File: src/rtl/faims_gen_p.sv
// FAIMS waveform generator with a multi-phase coil driver and double-buffered parameters.
// Parameter changes are held pending and only reach the generator between periods.
module faims_gen_p #(
  parameter int CW  = 16,
  parameter int SW  = 8,
  parameter int NPH = 2
) (
  input  logic           CLK,
  input  logic           i_resetN,
  input  logic           i_enable,
  input  logic           i_load,
  input  logic [CW-1:0]  i_period,
  input  logic [CW-1:0]  i_pulse,
  input  logic [CW-1:0]  i_work,
  input  logic [SW-1:0]  i_skips,
  input  logic           i_invert,
  output logic           o_faimsUp,
  output logic           o_faimsDown,
  output logic [NPH-1:0] o_coilU,
  output logic [NPH-1:0] o_coilD,
  output logic           o_periodStart,
  output logic           o_pending
);

  localparam int PW = (NPH > 1) ? $clog2(NPH) : 1;
  localparam logic [PW-1:0] LAST_PH = PW'(NPH - 1);

  typedef struct packed {
    logic [CW-1:0] period;
    logic [CW-1:0] pulse;
    logic [CW-1:0] work;
    logic [SW-1:0] skips;
    logic          invert;
  } paramSet_t;

  paramSet_t     pendSet_r, pendSet_s;
  paramSet_t     actSet_r, actSet_s;
  logic          pendFlag_r, pendFlag_s;
  logic          running_r, running_s;
  logic [CW-1:0] cnt_r, cnt_s;
  logic [SW-1:0] skipCnt_r, skipCnt_s;
  logic [PW-1:0] phase_r, phase_s;
  logic          wrap_s, apply_s;

  logic           faimsUp_s, faimsDown_s, periodStart_s, upRaw_s;
  logic [NPH-1:0] coilU_s, coilD_s;
  logic [CW:0]    cntW_s, workW_s, work2_s;

  // Next-state: parameter buffering, run control, period/skip/phase sequencing
  always_comb begin
    pendSet_s  = pendSet_r;
    pendFlag_s = pendFlag_r;
    actSet_s   = actSet_r;
    running_s  = running_r;
    cnt_s      = cnt_r;
    skipCnt_s  = skipCnt_r;
    phase_s    = phase_r;

    wrap_s  = running_r && (cnt_r == (actSet_r.period - CW'(1)));
    apply_s = pendFlag_r && (!running_r || wrap_s);

    if (apply_s) begin
      actSet_s = pendSet_r;
    end else begin
      actSet_s = actSet_r;
    end

    // A load on the apply edge replaces pending after the old set moved over
    if (i_load) begin
      pendSet_s  = '{period: i_period, pulse: i_pulse, work: i_work,
                     skips: i_skips, invert: i_invert};
      pendFlag_s = 1'b1;
    end else if (apply_s) begin
      pendFlag_s = 1'b0;
    end else begin
      pendFlag_s = pendFlag_r;
    end

    if (!i_enable || (actSet_s.period < CW'(2))) begin
      running_s = 1'b0;
      cnt_s     = '0;
      skipCnt_s = '0;
      phase_s   = '0;
    end else if (!running_r) begin
      running_s = 1'b1;
      cnt_s     = '0;
      skipCnt_s = '0;
      phase_s   = '0;
    end else if (wrap_s) begin
      cnt_s = '0;
      if (skipCnt_r >= actSet_r.skips) begin
        skipCnt_s = '0;
      end else begin
        skipCnt_s = skipCnt_r + SW'(1);
      end
      // Phase steps after each driving period, whatever follows it
      if (skipCnt_r == '0) begin
        phase_s = (phase_r == LAST_PH) ? '0 : phase_r + PW'(1);
      end else begin
        phase_s = phase_r;
      end
    end else begin
      cnt_s = cnt_r + CW'(1);
    end
  end

  // Output decode of the state being loaded this edge
  always_comb begin
    faimsUp_s     = 1'b0;
    faimsDown_s   = 1'b0;
    periodStart_s = 1'b0;
    coilU_s       = '0;
    coilD_s       = '0;
    upRaw_s       = (cnt_s < actSet_s.pulse);
    cntW_s        = {1'b0, cnt_s};
    workW_s       = {1'b0, actSet_s.work};
    work2_s       = {actSet_s.work, 1'b0};
    if (running_s) begin
      faimsUp_s     = upRaw_s ^ actSet_s.invert;
      faimsDown_s   = ~faimsUp_s;
      periodStart_s = (cnt_s == '0);
      if (skipCnt_s == '0) begin
        coilU_s[phase_s] = (cntW_s < workW_s);
        coilD_s[phase_s] = (cntW_s >= workW_s) && (cntW_s < work2_s);
      end else begin
        coilU_s = '0;
        coilD_s = '0;
      end
    end else begin
      faimsUp_s   = 1'b0;
      faimsDown_s = 1'b0;
    end
  end

  // State and registered outputs
  always_ff @(posedge CLK or negedge i_resetN) begin
    if (!i_resetN) begin
      pendSet_r     <= '0;
      actSet_r      <= '0;
      pendFlag_r    <= 1'b0;
      running_r     <= 1'b0;
      cnt_r         <= '0;
      skipCnt_r     <= '0;
      phase_r       <= '0;
      o_faimsUp     <= 1'b0;
      o_faimsDown   <= 1'b0;
      o_coilU       <= '0;
      o_coilD       <= '0;
      o_periodStart <= 1'b0;
      o_pending     <= 1'b0;
    end else begin
      pendSet_r     <= pendSet_s;
      actSet_r      <= actSet_s;
      pendFlag_r    <= pendFlag_s;
      running_r     <= running_s;
      cnt_r         <= cnt_s;
      skipCnt_r     <= skipCnt_s;
      phase_r       <= phase_s;
      o_faimsUp     <= faimsUp_s;
      o_faimsDown   <= faimsDown_s;
      o_coilU       <= coilU_s;
      o_coilD       <= coilD_s;
      o_periodStart <= periodStart_s;
      o_pending     <= pendFlag_s;
    end
  end

endmodule

File: config.mk
export PLATFORM = asap7
export DESIGN_NAME = faims_gen_p
export DESIGN_NICKNAME = d
export VERILOG_FILES = /design/src/rtl/faims_gen_p.sv
export SDC_FILE = /design/constraint.sdc
export NUM_CORES = 1
export LEC_CHECK = 0
export ABC_CLOCK_PERIOD_IN_PS = 460
export BUFFER_PORTS_ARGS = -buffer_cell BUFx2_ASAP7_75t_R
export CORE_MARGIN = 1
export CORE_UTILIZATION = 40
export CORNER = BC
export CTS_CLUSTER_DIAMETER = 25
export DETAILED_ROUTE_END_ITERATION = 10
export GPL_ROUTABILITY_DRIVEN = 0
export SETUP_SLACK_MARGIN = 15.0
export SLEW_MARGIN = 20
export SYNTH_ARGS = -nofsm -noshare
export SYNTH_HDL_FRONTEND = slang
export SYNTH_SLANG_ARGS = --single-unit
File: constraint.sdc
# times in ps, capacitances in fF
create_clock -name CLK -period 460 [get_ports CLK]
set_input_delay 69 -clock CLK [delete_from_list [all_inputs] [get_ports CLK]]
set_output_delay 69 -clock CLK [all_outputs]
set_load 2 [all_outputs]
File: asap7_excerpts/config.mk
# Excerpt of asap7/config.mk
# The design's config.mk overrides what is set with ?=.
export DONT_USE_CELLS          = *x1p*_ASAP7* *xp*_ASAP7*
export DONT_USE_CELLS          += SDF* ICG*
export PLACE_DENSITY ?= 0.60
export MIN_ROUTING_LAYER       ?= M2
export MIN_CLK_ROUTING_LAYER   ?= M4
export MAX_ROUTING_LAYER       ?= M7
File: asap7_excerpts/tech.lef
# Excerpt of asap7/lef/asap7_tech_1x_201209.lef
LAYER M2
  TYPE ROUTING ;
  DIRECTION HORIZONTAL ;
  WIDTH 0.018 ;
  PITCH 0.045 0.036 ;
END M2
LAYER M3
  TYPE ROUTING ;
  DIRECTION VERTICAL ;
  PITCH 0.036 ;
  WIDTH 0.018 ;
END M3
LAYER M4
  TYPE ROUTING ;
  DIRECTION HORIZONTAL ;
  PITCH 0.048 ;
  WIDTH 0.024 ;
END M4
LAYER M5
  TYPE ROUTING ;
  DIRECTION VERTICAL ;
  PITCH 0.048 ;
  WIDTH 0.024 ;
END M5
LAYER M6
  TYPE ROUTING ;
  DIRECTION HORIZONTAL ;
  PITCH 0.064 ;
  WIDTH 0.032 ;
END M6
LAYER M7
  TYPE ROUTING ;
  DIRECTION VERTICAL ;
  PITCH 0.064 ;
  WIDTH 0.032 ;
  TYPE ROUTING ;
  DIRECTION VERTICAL ;
END M7
# Excerpt of asap7/lef/asap7sc7p5t_28_R_1x_220121a.lef
SITE asap7sc7p5t
  CLASS CORE ;
  SIZE 0.054 BY 0.270 ;
END asap7sc7p5t
File: asap7_excerpts/setRC.tcl
# Excerpt of asap7/setRC.tcl
# Resistance in kohm and capacitance in fF, per um of wire. Final timing uses extracted values instead.
set_layer_rc -layer M2 -resistance 4.62311E-02 -capacitance 1.84542E-01
set_layer_rc -layer M3 -resistance 3.63251E-02 -capacitance 1.53955E-01
set_layer_rc -layer M4 -resistance 2.03083E-02 -capacitance 1.89434E-01
set_layer_rc -layer M5 -resistance 1.93005E-02 -capacitance 1.71593E-01
set_layer_rc -layer M6 -resistance 1.18619E-02 -capacitance 1.76146E-01
set_layer_rc -layer M7 -resistance 1.25311E-02 -capacitance 1.47030E-01
set_wire_rc -signal -resistance 3.23151E-02 -capacitance 1.73323E-01
set_wire_rc -clock -resistance 5.13971E-02 -capacitance 1.44549E-01
File: asap7_excerpts/cells.lib
/* Excerpt of the cell library that the flow read, with its values unchanged. Cells: for some kinds
   of gate, the type with the most total area after synthesis of run 1. It also covers part of the
   worst setup path after synthesis of run 1. Delay tables are given for some arcs of that path, cut
   to the rows and columns near its slews and loads. Units and nominal conditions, the same in each
   file, are given once. Other cells, attributes and tables are omitted. */
/* asap7/lib/NLDM/asap7sc7p5t_AO_RVT_FF_nldm_211120.lib.gz */
library (asap7sc7p5t_AO_RVT_FF_nldm_211120) {
  delay_model : table_lookup;
  capacitive_load_unit (1,ff);
  leakage_power_unit : "1pW";
  time_unit : "1ps";
  voltage_unit : "1V";
  nom_temperature : 0;
  nom_voltage : 0.77;
  operating_conditions (PVT_0P77V_0C) {
    process : 1;
    temperature : 0;
    voltage : 0.77;
  }
  lu_table_template (delay_template_7x7_x1) {
    variable_1 : input_net_transition;
    variable_2 : total_output_net_capacitance;
  }
  cell (AO211x2_ASAP7_75t_R) {
    area : 0.23328;
    pin (Y) {
      direction : output;
      function : "(A1 * A2) + (B) + (C)";
      timing () {
        related_pin : "A2";
        timing_sense : positive_unate;
        timing_type : combinational;
        cell_rise (delay_template_7x7_x1) {
          index_1 ("10, 20, 40");
          index_2 ("2.88, 5.76, 11.52");
          values ( \
            "23.9385, 28.5103, 36.6463", \
            "25.8262, 30.3513, 38.5315", \
            "29.1402, 33.7711, 41.9477" \
          );
        }
      }
    }
    pin (A1) {
      direction : input;
      capacitance : 0.99904;
      rise_capacitance : 0.983469;
      fall_capacitance : 0.99904;
    }
    pin (A2) {
      direction : input;
      capacitance : 0.946684;
      rise_capacitance : 0.937693;
      fall_capacitance : 0.946684;
    }
    pin (B) {
      direction : input;
      capacitance : 0.903784;
      rise_capacitance : 0.888468;
      fall_capacitance : 0.903784;
    }
    pin (C) {
      direction : input;
      capacitance : 0.944065;
      rise_capacitance : 0.944065;
      fall_capacitance : 0.942056;
    }
  }
  cell (AO21x1_ASAP7_75t_R) {
    area : 0.08748;
    leakage_power () {
      value : 82.0151;
    }
    pin (Y) {
      direction : output;
      function : "(A1 * A2) + (B)";
    }
    pin (A1) {
      direction : input;
      capacitance : 0.620008;
      rise_capacitance : 0.620008;
      fall_capacitance : 0.611597;
    }
    pin (A2) {
      direction : input;
      capacitance : 0.634173;
      rise_capacitance : 0.634173;
      fall_capacitance : 0.634001;
    }
    pin (B) {
      direction : input;
      capacitance : 0.634463;
      rise_capacitance : 0.626818;
      fall_capacitance : 0.634463;
    }
  }
}
/* asap7/lib/NLDM/asap7sc7p5t_INVBUF_RVT_FF_nldm_220122.lib.gz */
library (asap7sc7p5t_INVBUF_RVT_FF_nldm_211120) {
  lu_table_template (delay_template_7x7_x1) {
    variable_1 : input_net_transition;
    variable_2 : total_output_net_capacitance;
  }
  cell (BUFx6f_ASAP7_75t_R) {
    area : 0.1458;
    pin (Y) {
      direction : output;
      function : "A";
      timing () {
        related_pin : "A";
        timing_sense : positive_unate;
        timing_type : combinational;
        cell_rise (delay_template_7x7_x1) {
          index_1 ("5, 10, 20, 40");
          index_2 ("2.88, 5.76, 11.52, 23.04");
          values ( \
            "11.1796, 12.8783, 15.8158, 21.211", \
            "12.7552, 14.4453, 17.3573, 22.7503", \
            "15.2904, 17.0001, 19.9247, 25.3504", \
            "18.7636, 20.5212, 23.5191, 28.9429" \
          );
        }
      }
    }
    pin (A) {
      direction : input;
      capacitance : 1.33316;
      rise_capacitance : 1.33316;
      fall_capacitance : 1.32962;
    }
  }
}
/* asap7/lib/NLDM/asap7sc7p5t_SIMPLE_RVT_FF_nldm_211120.lib.gz */
library (asap7sc7p5t_SIMPLE_RVT_FF_nldm_250407) {
  lu_table_template (delay_template_7x7) {
    variable_1 : input_net_transition;
    variable_2 : total_output_net_capacitance;
  }
  cell (AND2x2_ASAP7_75t_R) {
    area : 0.08748;
    cell_leakage_power : 91.3895;
    leakage_power () {
      value : 91.3895;
    }
    pin (Y) {
      direction : output;
      function : "(A * B)";
    }
    pin (A) {
      direction : input;
      capacitance : 0.565527;
      rise_capacitance : 0.565527;
      fall_capacitance : 0.554236;
    }
    pin (B) {
      direction : input;
      capacitance : 0.577011;
      rise_capacitance : 0.576139;
      fall_capacitance : 0.577011;
    }
  }
  cell (NAND2x1_ASAP7_75t_R) {
    area : 0.08748;
    cell_leakage_power : 73.0228;
    leakage_power () {
      value : 73.0228;
    }
    pin (Y) {
      direction : output;
      function : "(!A) + (!B)";
    }
    pin (A) {
      direction : input;
      capacitance : 1.07898;
      rise_capacitance : 1.07898;
      fall_capacitance : 1.04531;
    }
    pin (B) {
      direction : input;
      capacitance : 1.08055;
      rise_capacitance : 1.07894;
      fall_capacitance : 1.08055;
    }
  }
  cell (NOR2x1_ASAP7_75t_R) {
    area : 0.08748;
    cell_leakage_power : 45.8729;
    leakage_power () {
      value : 45.8729;
    }
    pin (Y) {
      direction : output;
      function : "(!A * !B)";
    }
    pin (A) {
      direction : input;
      capacitance : 1.08944;
      rise_capacitance : 1.05275;
      fall_capacitance : 1.08944;
    }
    pin (B) {
      direction : input;
      capacitance : 1.10419;
      rise_capacitance : 1.10419;
      fall_capacitance : 1.10223;
    }
  }
  cell (OR3x1_ASAP7_75t_R) {
    area : 0.08748;
    pin (Y) {
      direction : output;
      function : "(A) + (B) + (C)";
      timing () {
        related_pin : "A";
        timing_sense : positive_unate;
        timing_type : combinational;
        cell_rise (delay_template_7x7) {
          index_1 ("5, 10, 20, 40");
          index_2 ("0.72, 1.44");
          values ( \
            "9.98553, 12.0661", \
            "11.3922, 13.4754", \
            "13.3136, 15.4268", \
            "15.6893, 17.8332" \
          );
        }
      }
    }
    pin (A) {
      direction : input;
      capacitance : 0.653695;
      rise_capacitance : 0.653695;
      fall_capacitance : 0.652467;
    }
    pin (B) {
      direction : input;
      capacitance : 0.613187;
      rise_capacitance : 0.60146;
      fall_capacitance : 0.613187;
    }
    pin (C) {
      direction : input;
      capacitance : 0.646268;
      rise_capacitance : 0.633163;
      fall_capacitance : 0.646268;
    }
  }
  cell (XOR2x2_ASAP7_75t_R) {
    area : 0.16038;
    pin (Y) {
      direction : output;
      function : "(A * !B) + (!A * B)";
      timing () {
        related_pin : "B";
        timing_sense : non_unate;
        timing_type : combinational;
        cell_rise (delay_template_7x7) {
          index_1 ("10, 20, 40");
          index_2 ("1.44, 2.88");
          values ( \
            "25.3921, 28.0178", \
            "28.3523, 30.9757", \
            "32.7811, 35.3928" \
          );
        }
      }
    }
    pin (A) {
      direction : input;
      capacitance : 0.995826;
      rise_capacitance : 0.918719;
      fall_capacitance : 0.995826;
    }
    pin (B) {
      direction : input;
      capacitance : 1.08174;
      rise_capacitance : 1.08174;
      fall_capacitance : 1.0752;
    }
  }
}
/* asap7/lib/NLDM/asap7sc7p5t_SEQ_RVT_FF_nldm_220123.lib */
library (asap7sc7p5t_SEQ_RVT_FF_nldm_220123) {
  cell (DFFASRHQNx1_ASAP7_75t_R) {
    area : 0.37908;
    leakage_power () {
      value : 190.671;
    }
    pin (QN) {
      direction : output;
      function : "IQN";
    }
    pin (CLK) {
      direction : input;
      capacitance : 0.503152;
      rise_capacitance : 0.503152;
      fall_capacitance : 0.502958;
    }
    pin (D) {
      direction : input;
      capacitance : 0.623429;
      rise_capacitance : 0.623429;
      fall_capacitance : 0.620511;
    }
    pin (RESETN) {
      direction : input;
      capacitance : 0.802909;
      rise_capacitance : 0.802909;
      fall_capacitance : 0.800303;
    }
    pin (SETN) {
      direction : input;
      capacitance : 1.16446;
      rise_capacitance : 1.16211;
      fall_capacitance : 1.16446;
    }
    ff (IQN,IQNN) {
      clear : "!SETN";
      clocked_on : "CLK";
      next_state : "!D";
      preset : "!RESETN";
    }
  }
}
== Word level (Yosys, flattened, before mapping) ==
Cells that the tools add are included.

* Add/sub/neg operators: 4
* Order comparisons: 8
* Eq/ne operators: 1
* Muxes and demuxes: 25
* Bitwise logic cells: 4
* Reductions and logical operators: 12

{| class="wikitable"
|+ Operators with widths
! operator !! count
|-
| $mux 57 || 1
|-
| $mux 16 || 3
|-
| $lt 16x16->1 || 2
|-
| $mux 8 || 4
|-
| $lt 16x17->1 || 1
|-
| $add 16x1->16 const B || 1
|-
| $eq 16x16->1 || 1
|-
| $ge 16x16->1 || 1
|-
| $logic_not 16->1 || 1
|-
| $logic_not 8->1 || 2
|-
| $lt 16x2->1 const B || 1
|-
| $sub 16x1->16 const B || 1
|-
| $mux 1 || 12
|-
| $add 8x1->8 const B || 1
|-
| $ge 8x8->1 || 1
|-
| $mux 2 || 4
|-
| $and 2x2->2 || 2
|-
| $logic_and 1x1->1 || 4
|-
| $logic_not 1->1 || 2
|-
| $logic_or 1x1->1 || 2
|-
| $lt 1x2->1 const B || 1
|-
| $reduce_bool 2->1 || 1
|-
| $add 1x1->1 const B || 1
|-
| $demux 1 s1 || 1
|-
| 3 further kinds || 3
|}

* Bits in registers: 148
* Output and inout port bits: 8

== Depth between registers and ports, before layout ==
Gate-level depths: netlist of run 1.

* Word-level depth: 16
* Depth in mapped cells: 19
* Mapped depth without buffers: 15

== Worst setup path before layout of run 1 ==
Ideal clock, no wire load.

* Kind: flip-flop to flip-flop
* Start: register actSet_r[44] in the netlist's numbering
* End: register o_coilD[0]
* Arrival: 460.4 ps
* Required time: 445.1 ps
* Slack: -15.3 ps
* Stages on the path, launching flop included: 19
* Clock period less this slack: 475.3 ps
* Cells stage by stage: DFFASRHQNx1 > AND4x2 > AND3x2 > XNOR2x2 > OR5x1 > OR5x1 > BUFx3 > OA21x2 > BUFx3 > NAND2x2 > AO211x2 > BUFx6f > BUFx6f > NAND2x1 > XOR2x2 > AND4x1 > AND4x1 > OR3x1 > AND4x2

* Longest elaborated chain between the ends: 16
* Elaborated cells on any way between the ends: 29

{| class="wikitable"
|+ RTL lines
! what !! line !! RTL
|-
| from (decl) || 37 || <nowiki>paramSet_t actSet_r, actSet_s;</nowiki>
|-
| from (signal assigned) || 153 || <nowiki>actSet_r <= actSet_s;</nowiki>
|-
| branches (longest 15 deep; another with $lt 16x17->1) || n/a ||
|-
| $mux 2 * || 118 || <nowiki>if (running_s) begin</nowiki>
|-
| via coilD_s[0] || 46 || <nowiki>logic [NPH-1:0] coilU_s, coilD_s;</nowiki>
|-
| to (signal assigned) || 162 || <nowiki>o_coilD <= coilD_s;</nowiki>
|-
| to (decl) || 20 || <nowiki>output logic [NPH-1:0] o_coilD,</nowiki>
|}

Mark *: on every way through the listed nets, which the timed path passes.
A chain may end at the register's enable or synchronous reset.

== Worst setup path after layout of run 1 ==
* Start: register actSet_r[43] in the netlist's numbering
* End: register o_coilD[0]

Same word-level chain as after synthesis.

== Cells and area after synthesis of run 1, for the excerpt's cell types ==
{| class="wikitable"
|+ Instances and area
! cell type !! count !! area of all instances (µm²)
|-
| DFFASRHQNx1 || 148 || 56.104
|-
| AO21x1 || 97 || 8.486
|-
| NOR2x1 || 74 || 6.474
|-
| AND2x2 || 66 || 5.774
|-
| NAND2x1 || 57 || 4.986
|-
| OR3x1 || 32 || 2.799
|-
| XOR2x2 || 13 || 2.085
|-
| BUFx6f || 4 || 0.583
|-
| AO211x2 || 2 || 0.467
|-
| types not in the excerpt (38) || 480 || 49.820
|-
| all cells || 973 || 137.577
|}

== Worst setup path after synthesis of run 1, arc by arc ==
Ideal clock, no wire load.

* Kind: flip-flop to flip-flop
* Launch clock arrival: 0.0 ps

{| class="wikitable"
|+ Arc by arc
! cell type !! pins !! transitions !! input transition (ps) !! load (fF) !! arc delay (ps)
|-
| DFFASRHQNx1 || CLK->QN || rise->rise || 0.0 || 4.40 || 49.9
|-
| AND4x2 || A->Y || rise->rise || 36.1 || 3.63 || 36.2
|-
| AND3x2 || C->Y || rise->rise || 19.2 || 3.30 || 26.4
|-
| XNOR2x2 || A->Y || rise->fall || 16.5 || 0.56 || 25.8
|-
| OR5x1 || E->Y || fall->fall || 6.4 || 0.52 || 30.9
|-
| OR5x1 || D->Y || fall->fall || 10.2 || 0.69 || 31.9
|-
| BUFx3 || A->Y || fall->fall || 11.2 || 5.80 || 18.5
|-
| OA21x2 || A1->Y || fall->fall || 12.9 || 0.69 || 17.4
|-
| BUFx3 || A->Y || fall->fall || 6.8 || 7.46 || 18.5
|-
| NAND2x2 || A->Y || fall->rise || 15.5 || 5.10 || 16.3
|-
| AO211x2 || A2->Y || rise->rise || 21.6 || 5.71 || 30.6
|-
| BUFx6f || A->Y || rise->rise || 22.2 || 7.26 || 18.1
|-
| BUFx6f || A->Y || rise->rise || 11.0 || 9.52 || 16.6
|-
| NAND2x1 || A->Y || rise->fall || 12.9 || 2.85 || 11.6
|-
| XOR2x2 || B->Y || fall->rise || 16.2 || 0.61 || 25.7
|-
| AND4x1 || C->Y || rise->rise || 6.8 || 0.61 || 21.1
|-
| AND4x1 || B->Y || rise->rise || 9.7 || 2.09 || 26.3
|-
| OR3x1 || A->Y || rise->rise || 18.4 || 1.23 || 14.5
|-
| AND4x2 || B->Y || rise->rise || 9.9 || 0.62 || 24.2
|}

* Arrival: 460.4 ps
* Required time: 445.1 ps
* Slack: -15.3 ps

==> results of run 1 <==
## through the flow
step	setup TNS [ps]	cell area, um2	setup WS [ps]	instances	utilization
2_1_floorplan	0	144.6	7.405	1120	-
3_3_place_gp	0	156.2	8.362	1343	0.4607
3_5_place_dp	0	156.2	5.508	1343	0.4607
4_1_cts	0	163.5	3.257	1394	0.4822
5_1_grt	-15.23	165.7	-5.201	1408	0.4887
6_report	0	165.7	4.563	1408	0.4887
## cell type report
cell class	count	area (um2)
inverters	73	3.222
well taps	136	3.966
tie cells	148	6.474
clock inverters	12	1.356
fillers	1776	173.4
repair buffers	179	16.30
clock buffers	20	3.747
multi-input cells	692	74.53
flip-flops and latches	148	56.10
## worst reg2reg max path, stage by stage (launching register included)
cell and delay, ps:
DFFASRHQNx1 43, AND4x2 37, BUFx3 18, AND5x2 34
NAND2x1 8, AND3x1 15, OR5x2 47, OAI21x1 17
BUFx6f 19, AOI21x1 13, AO211x2 22, BUFx6f 16
NAND2x2 12, INVx3 6, OA211x2 31, OA211x2 28
OR5x1 32, NOR2x1 12, AND4x2 26
## placed cells by master, fill, tap and decap left out, drive strengths merged, types with 2 or more instances in the layout
cell type,n
BUF,199
DFFASRHQN,148
TIEHI,148
AO21,97
INV,84
NOR2,74
AND2,67
NAND2,59
OA21,42
AND3,42
AOI21,38
AND4,35
OR3,32
XNOR2,25
OA211,24
OR2,19
OAI21,18
MAJ,14
XOR2,13
AND5,12
AO221,11
OR4,10
AOI221,10
NAND3,9
AOI211,7
OR5,7
AO22,5
NOR3,4
OAI22,3
AOI22,3
AO211,2
AO32,2
OA31,2
OA22,2
## power by group through the flow
| stage | Combinational (mW) | Sequential, mW | Clock, mW |
|---|---|---|---|
| detailed placement | 0.313 | 0.481 | 0 |
| global placement | 0.312 | 0.481 | 0 |
| finish | 0.325 | 0.474 | 0.457 |
| floorplan | 0.240 | 0.477 | 0 |
| CTS | 0.316 | 0.473 | 0.463 |
| global route | 0.339 | 0.476 | 0.480 |
## state kept, by name (all words and copies together) (netlist names), 2 cells and up
register	cells
actSet_r	57
cnt_r	16
o_coilD	2
o_coilU	2
pendSet_r	57
skipCnt_r	8
## synthesized netlist by cell type (all sizes together), types with 11 or more instances
master,count,area [um2]
OA211,24,2.799
BUF,59,4.695
NOR2,74,6.474
AND4,35,3.601
AO21,97,8.486
XNOR2,25,4.024
AND3,42,3.703
MAJ,14,1.837
AND2,67,5.919
OA21,42,4.287
NAND2,59,5.278
AND5,12,1.575
OR3,32,2.799
AOI21,38,4.432
DFFASRHQN,148,56.10
XOR2,13,2.085
INV,73,3.222
OR2,19,1.662
OAI21,18,2.100
AO221,11,1.604
## cell families (layout without fill, tap and decap cells)
kind of cell / count (synthesis) / in the layout
xor gates and xnor gates: 38 / 38
AOI/OAI and AO/OA: 270 / 270
adders and majority gates: 14 / 14
and+or+nand+nor: 370 / 370
buffers and inverters: 132 / 284
other: 1 / 148
DFF: 148 / 148
## final timing paths
| path | from | to | slack (ps) | depth (start not counted) |
|---|---|---|---|---|
| setup reg to reg | actSet_r[43] | o_coilD[0] | 5 | 18 |
| max in group asynchronous | i_resetN | actSet_r[37] | 348 | 2 |
| setup / recovery | actSet_r[43] | o_coilD[0] | 5 | 18 |
| hold / removal | i_period[0] | pendSet_r[41] | 14 | 2 |
| hold reg to reg | actSet_r[25] | actSet_r[25] | 39 | 1 |
| min in group asynchronous | i_resetN | pendSet_r[51] | 17 | 1 |
## what timing repair did
item,4_1_cts,5_1_grt
gates cloned,0,2
setup buffers,19,12
gates resized for setup,10,18
endpoints found under the setup margin,7,7
pin swaps,16,22
## layer usage
metal / up-vias / track usage / share of wire
M4: 54 / 0.02149 / 0.085
M2: 5849 / 0.2387 / 0.42
M7: - / 0 / 0
M3: 566 / 0.1781 / 0.48
M5: 0 / 0.01850 / 0.017
M1: 3840 / - / -
M6: 0 / 0 / 0
==> flow_summary.toml, run 1 <==
[global_routing]
grt.overflow.total = 0
grt_pass1_vias = 9152
grt_pass1_wl_um = 5004
grt_max_degree = 68
grt_use_total = 0.09325

[sta]
layout_min_cycle_time_ps = 455.4
finalCritPeriodShare = 0.9901
tightest_slew_ps = 214.2
slew_violations = 0
finalSetupViolCount = 0
finClkSkew_ps = 6.605
max_freq_mhz = 2196
hold_slack_ps = 13.60
rsz0062_at_grt = "true"
hold_viol = 0
relSlewSlack = 0.3305

[route]
avgViaCountPerCell = 7.322
ant_nets = 0
dr_wl_m4_um = 279
dr.pass1.iters = 4
drt_iter0_markers = 294
m2_length_um = 1379
dr_total_vias = 10310
wl_m3_um = 1564
drcViolationCount = 0
wl_per_cell_um = 2.329
totalWireLength_um = 3279

[power]
intPower_mw = 0.8356
pwr-share-comb = 0.259
p_clk_frac = 0.364
power_mw = 1.256
power_leakage_nw = 92.00
peakVddDrop_mv = 2.830
powerDensity_nw_per_um2 = 7577
sw_frac_of_total = 0.3344
pwr-share-seq = 0.377
power.switching_mw = 0.4199

[clock_tree]
ctsHoldBuffers = 0
cts.sinks = 148
cts_buffer_depth = 2
clk_pin_slew_ps = 16
htreeDepth = 4
cts_buffers = 17
clock_latency_ps = 66
cts_tree = "done"
root_buffer = "BUFx4"

[logic_synthesis]
synth_xor_area_frac = 0.04440
yosys_warnings = 1
ys_ff_latch = 148
syn_inst = 973
synth-simple-area-share = 0.2539
synth_area_um2 = 137.6
yosysUniqueCellTypes = 47
yosys.area_share.adder = 0.01335
avgSynthCellArea_um2 = 0.1414
synth_compound_area_frac = 0.2227
synth-async-reset-ratio = 1.000
ys.flop_type = "DFFASRHQNx1"
ys_seq_area_frac = 0.4078
synth_comb_area_leader = "simple AND/OR/NAND/NOR gates"

[die]
start_util = 0.4057
die_area_um2 = 422.1
ios = 69
coreArea_um2 = 339.1
die_h_um = 20.55
rows = 68
die_w_um = 20.55

[layout]
finalNetCount = 1320
antenna_cells = 0
drive_gt1_frac = 0.3506
areaGrowthSynthToFinish_pct = 20.44

[place]
hpwlAfterDp_um = 2504
portBuffers = 68

[worst_hold_path]
hold_class = "input pin to flip-flop"

[flow_run]
cap_violations = 0

[critical_path]
cpLargestDelayFamily = "simple AND/OR/NAND/NOR gates"
critical_path.max_fanout = 7
worstSetupPathType = "flip-flop to flip-flop"
cpPeakStageDelay_ps = 47
end_kind = "flip-flop"
path_buf_inv = 4
worstPathArrival_ps = 504
path_cells = "AND4x2 -> BUFx3 -> AND5x2 -> NAND2x1 -> AND3x1 -> OR5x2 -> OAI21x1 -> BUFx6f -> AOI21x1 -> AO211x2 -> BUFx6f -> NAND2x2 -> INVx3 -> OA211x2 -> OA211x2 -> OR5x1 -> NOR2x1 -> AND4x2"
cp.required_ps = 509
start_kind = "flip-flop"
crit_slowest_cell = "OR5x2"

[status]
outcome = "finished clean"
Power figures use the tool's default switching activity.
==> run 2, diff against run 1 <==
--- a/config.mk
+++ b/config.mk
@@ -13,6 +13,7 @@
 export CTS_CLUSTER_DIAMETER = 25
 export DETAILED_ROUTE_END_ITERATION = 10
 export GPL_ROUTABILITY_DRIVEN = 0
+export RECOVER_POWER = 50
 export SETUP_SLACK_MARGIN = 15.0
 export SLEW_MARGIN = 20
 export SYNTH_ARGS = -nofsm -noshare
==> run 2 against run 1 <==
  * Fmax is essentially flat
  * Global-route usage is the same
  * Combinational power is essentially flat
  * Sequential share of layout area is essentially flat
  * Clock skew shrank 0.56 ps
  * Via count shrank 0.63%
  * Count of clock-buffer cells in the layout is the same
  * Cell count is the same
  * Core utilization shrank 0.052 points
  * First-iteration DRC count shrank 13%
  * Largest cell class unchanged
  * Largest power group unchanged
==> flow_summary.toml, run 2 (same netlist as run 1, synthesis figures left out) <==
[status]
outcome = "finished clean"

[route]
drt_iter0_markers = 255
wl_m3_um = 1565
drcViolationCount = 0
dr_wl_m4_um = 270
ant_nets = 0
avgViaCountPerCell = 7.276
m2_length_um = 1384
dr_total_vias = 10240
totalWireLength_um = 3276
wl_per_cell_um = 2.327
dr.pass1.iters = 4

[die]
die_h_um = 20.55
rows = 68
ios = 69
start_util = 0.4057
die_w_um = 20.55
die_area_um2 = 422.1
coreArea_um2 = 339.1

[global_routing]
grt_pass1_vias = 9152
grt_max_degree = 68
grt.overflow.total = 0
grt_use_total = 0.09325
grt_pass1_wl_um = 5004

[layout]
fillers = 1779
drive_gt1_frac = 0.3506
areaGrowthSynthToFinish_pct = 20.32
seq_area_um2 = 56.10
multiInputGateArea_um2 = 74.53
reg_top3 = "actSet_r: 57 flops, pendSet_r: 57 flops, cnt_r: 16 flops"
final_cell_mix = "DFFASRHQNx1, TIEHIx1, AO21x1"
finalNetCount = 1320
antenna_cells = 0

[power]
pwr-share-comb = 0.258
powerDensity_nw_per_um2 = 7583
peakVddDrop_mv = 2.829
power.switching_mw = 0.4195
sw_frac_of_total = 0.3342
intPower_mw = 0.8356
power_leakage_nw = 91.78
pwr-share-seq = 0.377
p_clk_frac = 0.364
power_mw = 1.255

[critical_path]
r2r_slack_ps = 4
cp.required_ps = 509
cpLargestDelayFamily = "simple AND/OR/NAND/NOR gates"
reg2reg_to = "o_coilD[0]"
start_kind = "flip-flop"
worstReg2RegStart = "actSet_r[43]"
cpPeakStageDelay_ps = 47
path_buf_inv = 4
worstPathArrival_ps = 505
end_kind = "flip-flop"
critical_path.max_fanout = 7
worstSetupPathType = "flip-flop to flip-flop"
crit_slowest_cell = "OR5x2"
r2r_cells = 18
path_cells = "AND4x2 -> BUFx3 -> AND5x2 -> NAND2x1 -> AND3x1 -> OR5x2 -> OAI21x1 -> BUFx6f -> AOI21x1 -> AO211x2 -> BUFx6f -> NAND2x2 -> INVx3 -> OA211x2 -> OA211x2 -> OR5x1 -> NOR2x1 -> AND4x2"

[worst_hold_path]
hold_class = "input pin to flip-flop"
worstHoldPathCells = 2
min_from = "i_period[0]"
worstHoldEndpoint = "pendSet_r[41]"

[clock_tree]
cts.sinks = 148
cts_tree = "done"
cts_buffer_depth = 2
root_buffer = "BUFx4"
cts_buffers = 17
clk_pin_slew_ps = 16
htreeDepth = 4
clock_latency_ps = 66
ctsHoldBuffers = 0

[sta]
layout_min_cycle_time_ps = 455.7
slew_violations = 0
hold_slack_ps = 13.41
finClkSkew_ps = 6.046
max_freq_mhz = 2194
finalSetupViolCount = 0
relSlewSlack = 0.1604
tightest_slew_ps = 268.7
rsz0062_at_grt = "true"
finalCritPeriodShare = 0.9906
hold_viol = 0
setup_ws_ps = 4.309

[flow_run]
cap_violations = 0

[place]
post-place-ws_ps = 5.508
hpwlAfterDp_um = 2504
portBuffers = 68
==> run 2: metal layers <==
layer  vias up  share of wire  GRT usage
M1        3840              -          -
M2        5807           0.42     0.2387
M3         541           0.48     0.1781
M4          56          0.082    0.02149
M5           0          0.017    0.01850
M6           0              0          0
M7           -              0          0
==> run 2: power by group through the flow <==
stage,logic (mW),registers (mW),clock network (mW)
after floorplan,0.240,0.477,0
after global placement,0.312,0.481,0
after detailed placement,0.313,0.481,0
after CTS,0.316,0.473,0.463
after global routing,0.338,0.476,0.480
final,0.324,0.474,0.457
==> run 2: how the worst max path moves through the flow <==
| stage | startpoint | to | slack [ps] | cells past startpoint |
|---|---|---|---|---|
| 6_report | actSet_r[43] | o_coilD[0] | 4 | 18 |
| 3_3_place_gp | actSet_r[44] | o_coilD[0] | 8 | 16 |
| 2_1_floorplan | actSet_r[43] | o_coilD[0] | 7 | 18 |
| 3_5_place_dp | actSet_r[42] | o_coilD[0] | 6 | 16 |
| 5_1_grt | actSet_r[41] | o_coilD[0] | -5 | 18 |
| 4_1_cts | actSet_r[42] | o_faimsDown | 3 | 17 |
==> run 2: area by class of cell <==
class | count | area share
Tap cell | 136 | 0.02396
Multi-Input combinational cell | 692 | 0.4503
Clock buffer | 20 | 0.02264
Inverter | 73 | 0.01947
Tie cell | 148 | 0.03911
Clock inverter | 12 | 0.008192
Sequential cell | 148 | 0.3389
Timing Repair Buffer | 179 | 0.09742
==> run 2: repair_timing <==
action                                  4_1_cts  5_1_grt
setup buffers                                19       12
gates cloned                                  0        2
endpoints found under the setup margin        7        7
pin swaps                                    16       22
resized for setup                            10       18
==> run 2: through the flow <==
stage | utilization | setup TNS (ps) | cells | instance area [um2]
detailed placement | 0.4607 | 0 | 1343 | 156.2
floorplan | - | 0 | 1120 | 144.6
global route | 0.4882 | -15.23 | 1408 | 165.5
CTS | 0.4822 | 0 | 1394 | 163.5
finish | 0.4882 | 0 | 1408 | 165.5
global placement | 0.4607 | 0 | 1343 | 156.2
==> run 2: worst reg2reg max path: stages (launching register included) <==
cell	delay, ps
DFFASRHQNx1	43
AND4x2	37
BUFx3	19
AND5x2	34
NAND2x1	8
AND3x1	15
OR5x2	47
OAI21x1	17
BUFx6f	19
AOI21x1	14
AO211x2	22
BUFx6f	16
NAND2x2	12
INVx3	6
OA211x2	31
OA211x2	28
OR5x1	32
NOR2x1	12
AND4x2	26
==> run 3, diff against run 2 <==
--- a/config.mk
+++ b/config.mk
@@ -14,7 +14,7 @@
 export DETAILED_ROUTE_END_ITERATION = 10
 export GPL_ROUTABILITY_DRIVEN = 0
 export RECOVER_POWER = 50
-export SETUP_SLACK_MARGIN = 15.0
+export SETUP_SLACK_MARGIN = 2.0
 export SLEW_MARGIN = 20
 export SYNTH_ARGS = -nofsm -noshare
 export SYNTH_HDL_FRONTEND = slang
==> run 3 against run 2 <==
  * Worst hold slack lost 2.5 ps
  * Power is essentially flat
  * Cell count shrank 0.71%
  * Setup slack gained 2.6 ps
  * Fmax grew 0.57%
  * Via count grew 1.2%
  * Largest cell class unchanged
==> flow_summary.toml, run 3 (same netlist as run 1, synthesis figures left out) <==
[critical_path]
critical_path.max_fanout = 11
reg2reg_to = "o_coilD[0]"
worstReg2RegStart = "actSet_r[44]"
path_depth = 16
crit_slowest_cell = "OR5x2"
path_buf_inv = 2
cpPeakStageDelay_ps = 47
crit_end = "o_coilD[0]"
r2r_slack_ps = 7
start_kind = "flip-flop"
path_cells = "AND4x2 -> AND3x4 -> XNOR2x2 -> OR5x1 -> OR5x2 -> BUFx6f -> OA211x2 -> BUFx6f -> NAND2x1 -> OAI22x1 -> AO32x1 -> AOI221x1 -> OA31x2 -> AND4x2 -> OR3x1 -> AND4x2"
worstSetupPathType = "flip-flop to flip-flop"
startpoint = "actSet_r[44]"
worstPathArrival_ps = 500
cpLargestDelayFamily = "simple AND/OR/NAND/NOR gates"
crit_top_cell = "AND4x2"
end_kind = "flip-flop"
cp.required_ps = 506
r2r_cells = 16

[sta]
finalSetupViolCount = 0
max_freq_mhz = 2207
finClkSkew_ps = 11.50
finalCritPeriodShare = 0.9850
tightest_slew_ps = 274.9
hold_viol = 0
setup_tns_ps = 0
slew_violations = 0
layout_min_cycle_time_ps = 453.1
relSlewSlack = 0.1408
rsz0062_at_grt = "true"
setup_ws_ps = 6.911

[place]
hpwlAfterDp_um = 2521
post-place-ws_ps = 3.072
placedCellCount = 1342
portBuffers = 68

[die]
ios = 69
rows = 68
start_util = 0.4057
die_h_um = 20.55
die_area_um2 = 422.1
coreArea_um2 = 339.1
die_w_um = 20.55

[clock_tree]
htreeDepth = 4
root_buffer = "BUFx4"
cts_buffers = 17
clk_pin_slew_ps = 13
cts_tree = "done"
cts.sinks = 148
clock_latency_ps = 70
cts_buffer_depth = 2

[power]
power_leakage_nw = 89.19
powerDensity_nw_per_um2 = 7664
power_mw = 1.256
peakVddDrop_mv = 3.133

[layout]
stdcell_count = 1398
reg_top3 = "actSet_r: 57 flops, pendSet_r: 57 flops, cnt_r: 16 flops"
final_cell_mix = "DFFASRHQNx1, TIEHIx1, AO21x1"
areaGrowthSynthToFinish_pct = 19.13
multiInputGateArea_um2 = 74.23
final_core_util = 0.4834
seq_area_um2 = 56.10
antenna_cells = 0
drive_gt1_frac = 0.3455
finalNetCount = 1311
fillers = 1804

[route]
drcViolationCount = 0
wl_m3_um = 1581
ant_nets = 0
drt_iter0_markers = 250
avgViaCountPerCell = 7.414
dr_total_vias = 10370
dr.pass1.iters = 4
wl_per_cell_um = 2.361
dr_wl_m4_um = 291
m2_length_um = 1374
totalWireLength_um = 3300

[global_routing]
grt_pass1_vias = 9106
grt.overflow.total = 0
grt_pass1_wl_um = 4988
grt_max_degree = 88
grt_use_total = 0.09301

[worst_hold_path]
hold_class = "input pin to flip-flop"

[status]
outcome = "finished clean"

[flow_run]
cap_violations = 0
==> run 3: cell types whose count changed in the layout (fill, tap and decap cells not counted), moves of 4 or more <==
cell,delta
BUFx3,-7
INVx1,-5
INVx2,+5
INVx5,-4
==> run 3: final cells by class <==
cell class	instances	area share
inverter	73	0.02010
clock inverter	10	0.006583
multi-input combinational	692	0.4529
clock buffer	21	0.02455
sequential	148	0.3423
tie	148	0.03950
timing repair buffer	170	0.08985
tap	136	0.02420
==> run 3: how the worst min path moves through the flow <==
stage	start	endpoint	slack [ps]	depth (start not counted)
global route	i_pulse[6]	pendSet_r[31]	8	2
global placement	actSet_r[25]	actSet_r[25]	39	1
CTS	i_pulse[15]	pendSet_r[40]	12	2
detailed placement	actSet_r[25]	actSet_r[25]	39	1
finish	i_pulse[8]	pendSet_r[33]	11	2
floorplan	actSet_r[25]	actSet_r[25]	36	1
==> run 3: worst reg2reg max path, stage by stage (launching register included) <==
cell,delay (ps)
DFFASRHQNx1,43
AND4x2,33
AND3x4,23
XNOR2x2,24
OR5x1,26
OR5x2,47
BUFx6f,20
OA211x2,33
BUFx6f,21
NAND2x1,16
OAI22x1,12
AO32x1,26
AOI221x1,12
OA31x2,25
AND4x2,31
OR3x1,16
AND4x2,25
==> run 3: timing repair <==
action / 4_1_cts / 5_1_grt
cloned: 0 / 2
endpoints found under the setup margin: 2 / 6
setup buffers: 4 / 16
pin swaps: 2 / 25
hold endpoints to repair: 0 / 6
hold buffers: 0 / 1
gates resized for setup: 2 / 21
==> run 3: routing by layer <==
| metal | vias up | part of all wire | track usage |
|---|---|---|---|
| M1 | 3821 | - | - |
| M2 | 5883 | 0.42 | 0.2319 |
| M3 | 611 | 0.48 | 0.1819 |
| M4 | 50 | 0.088 | 0.02295 |
| M5 | 0 | 0.016 | 0.01803 |
| M6 | 0 | 0 | 0 |
| M7 | - | 0 | 0 |
==> run 3: per-stage QoR <==
stage	hold slack (ps)	area, um2
global placement	39.09	156.0
floorplan	36.37	144.6
CTS	11.72	161.5
global route	7.862	163.9
finish	10.91	163.9
detailed placement	39.02	156.0
==> run 3: where the power goes <==
part | switching (mW) | leakage, nW | internal [mW] | total (mW)
Sequential | 0.0382 | 17.0 | 0.436 | 0.474
Combinational | 0.169 | 67.7 | 0.152 | 0.321
Clock | 0.204 | 4.43 | 0.257 | 0.461
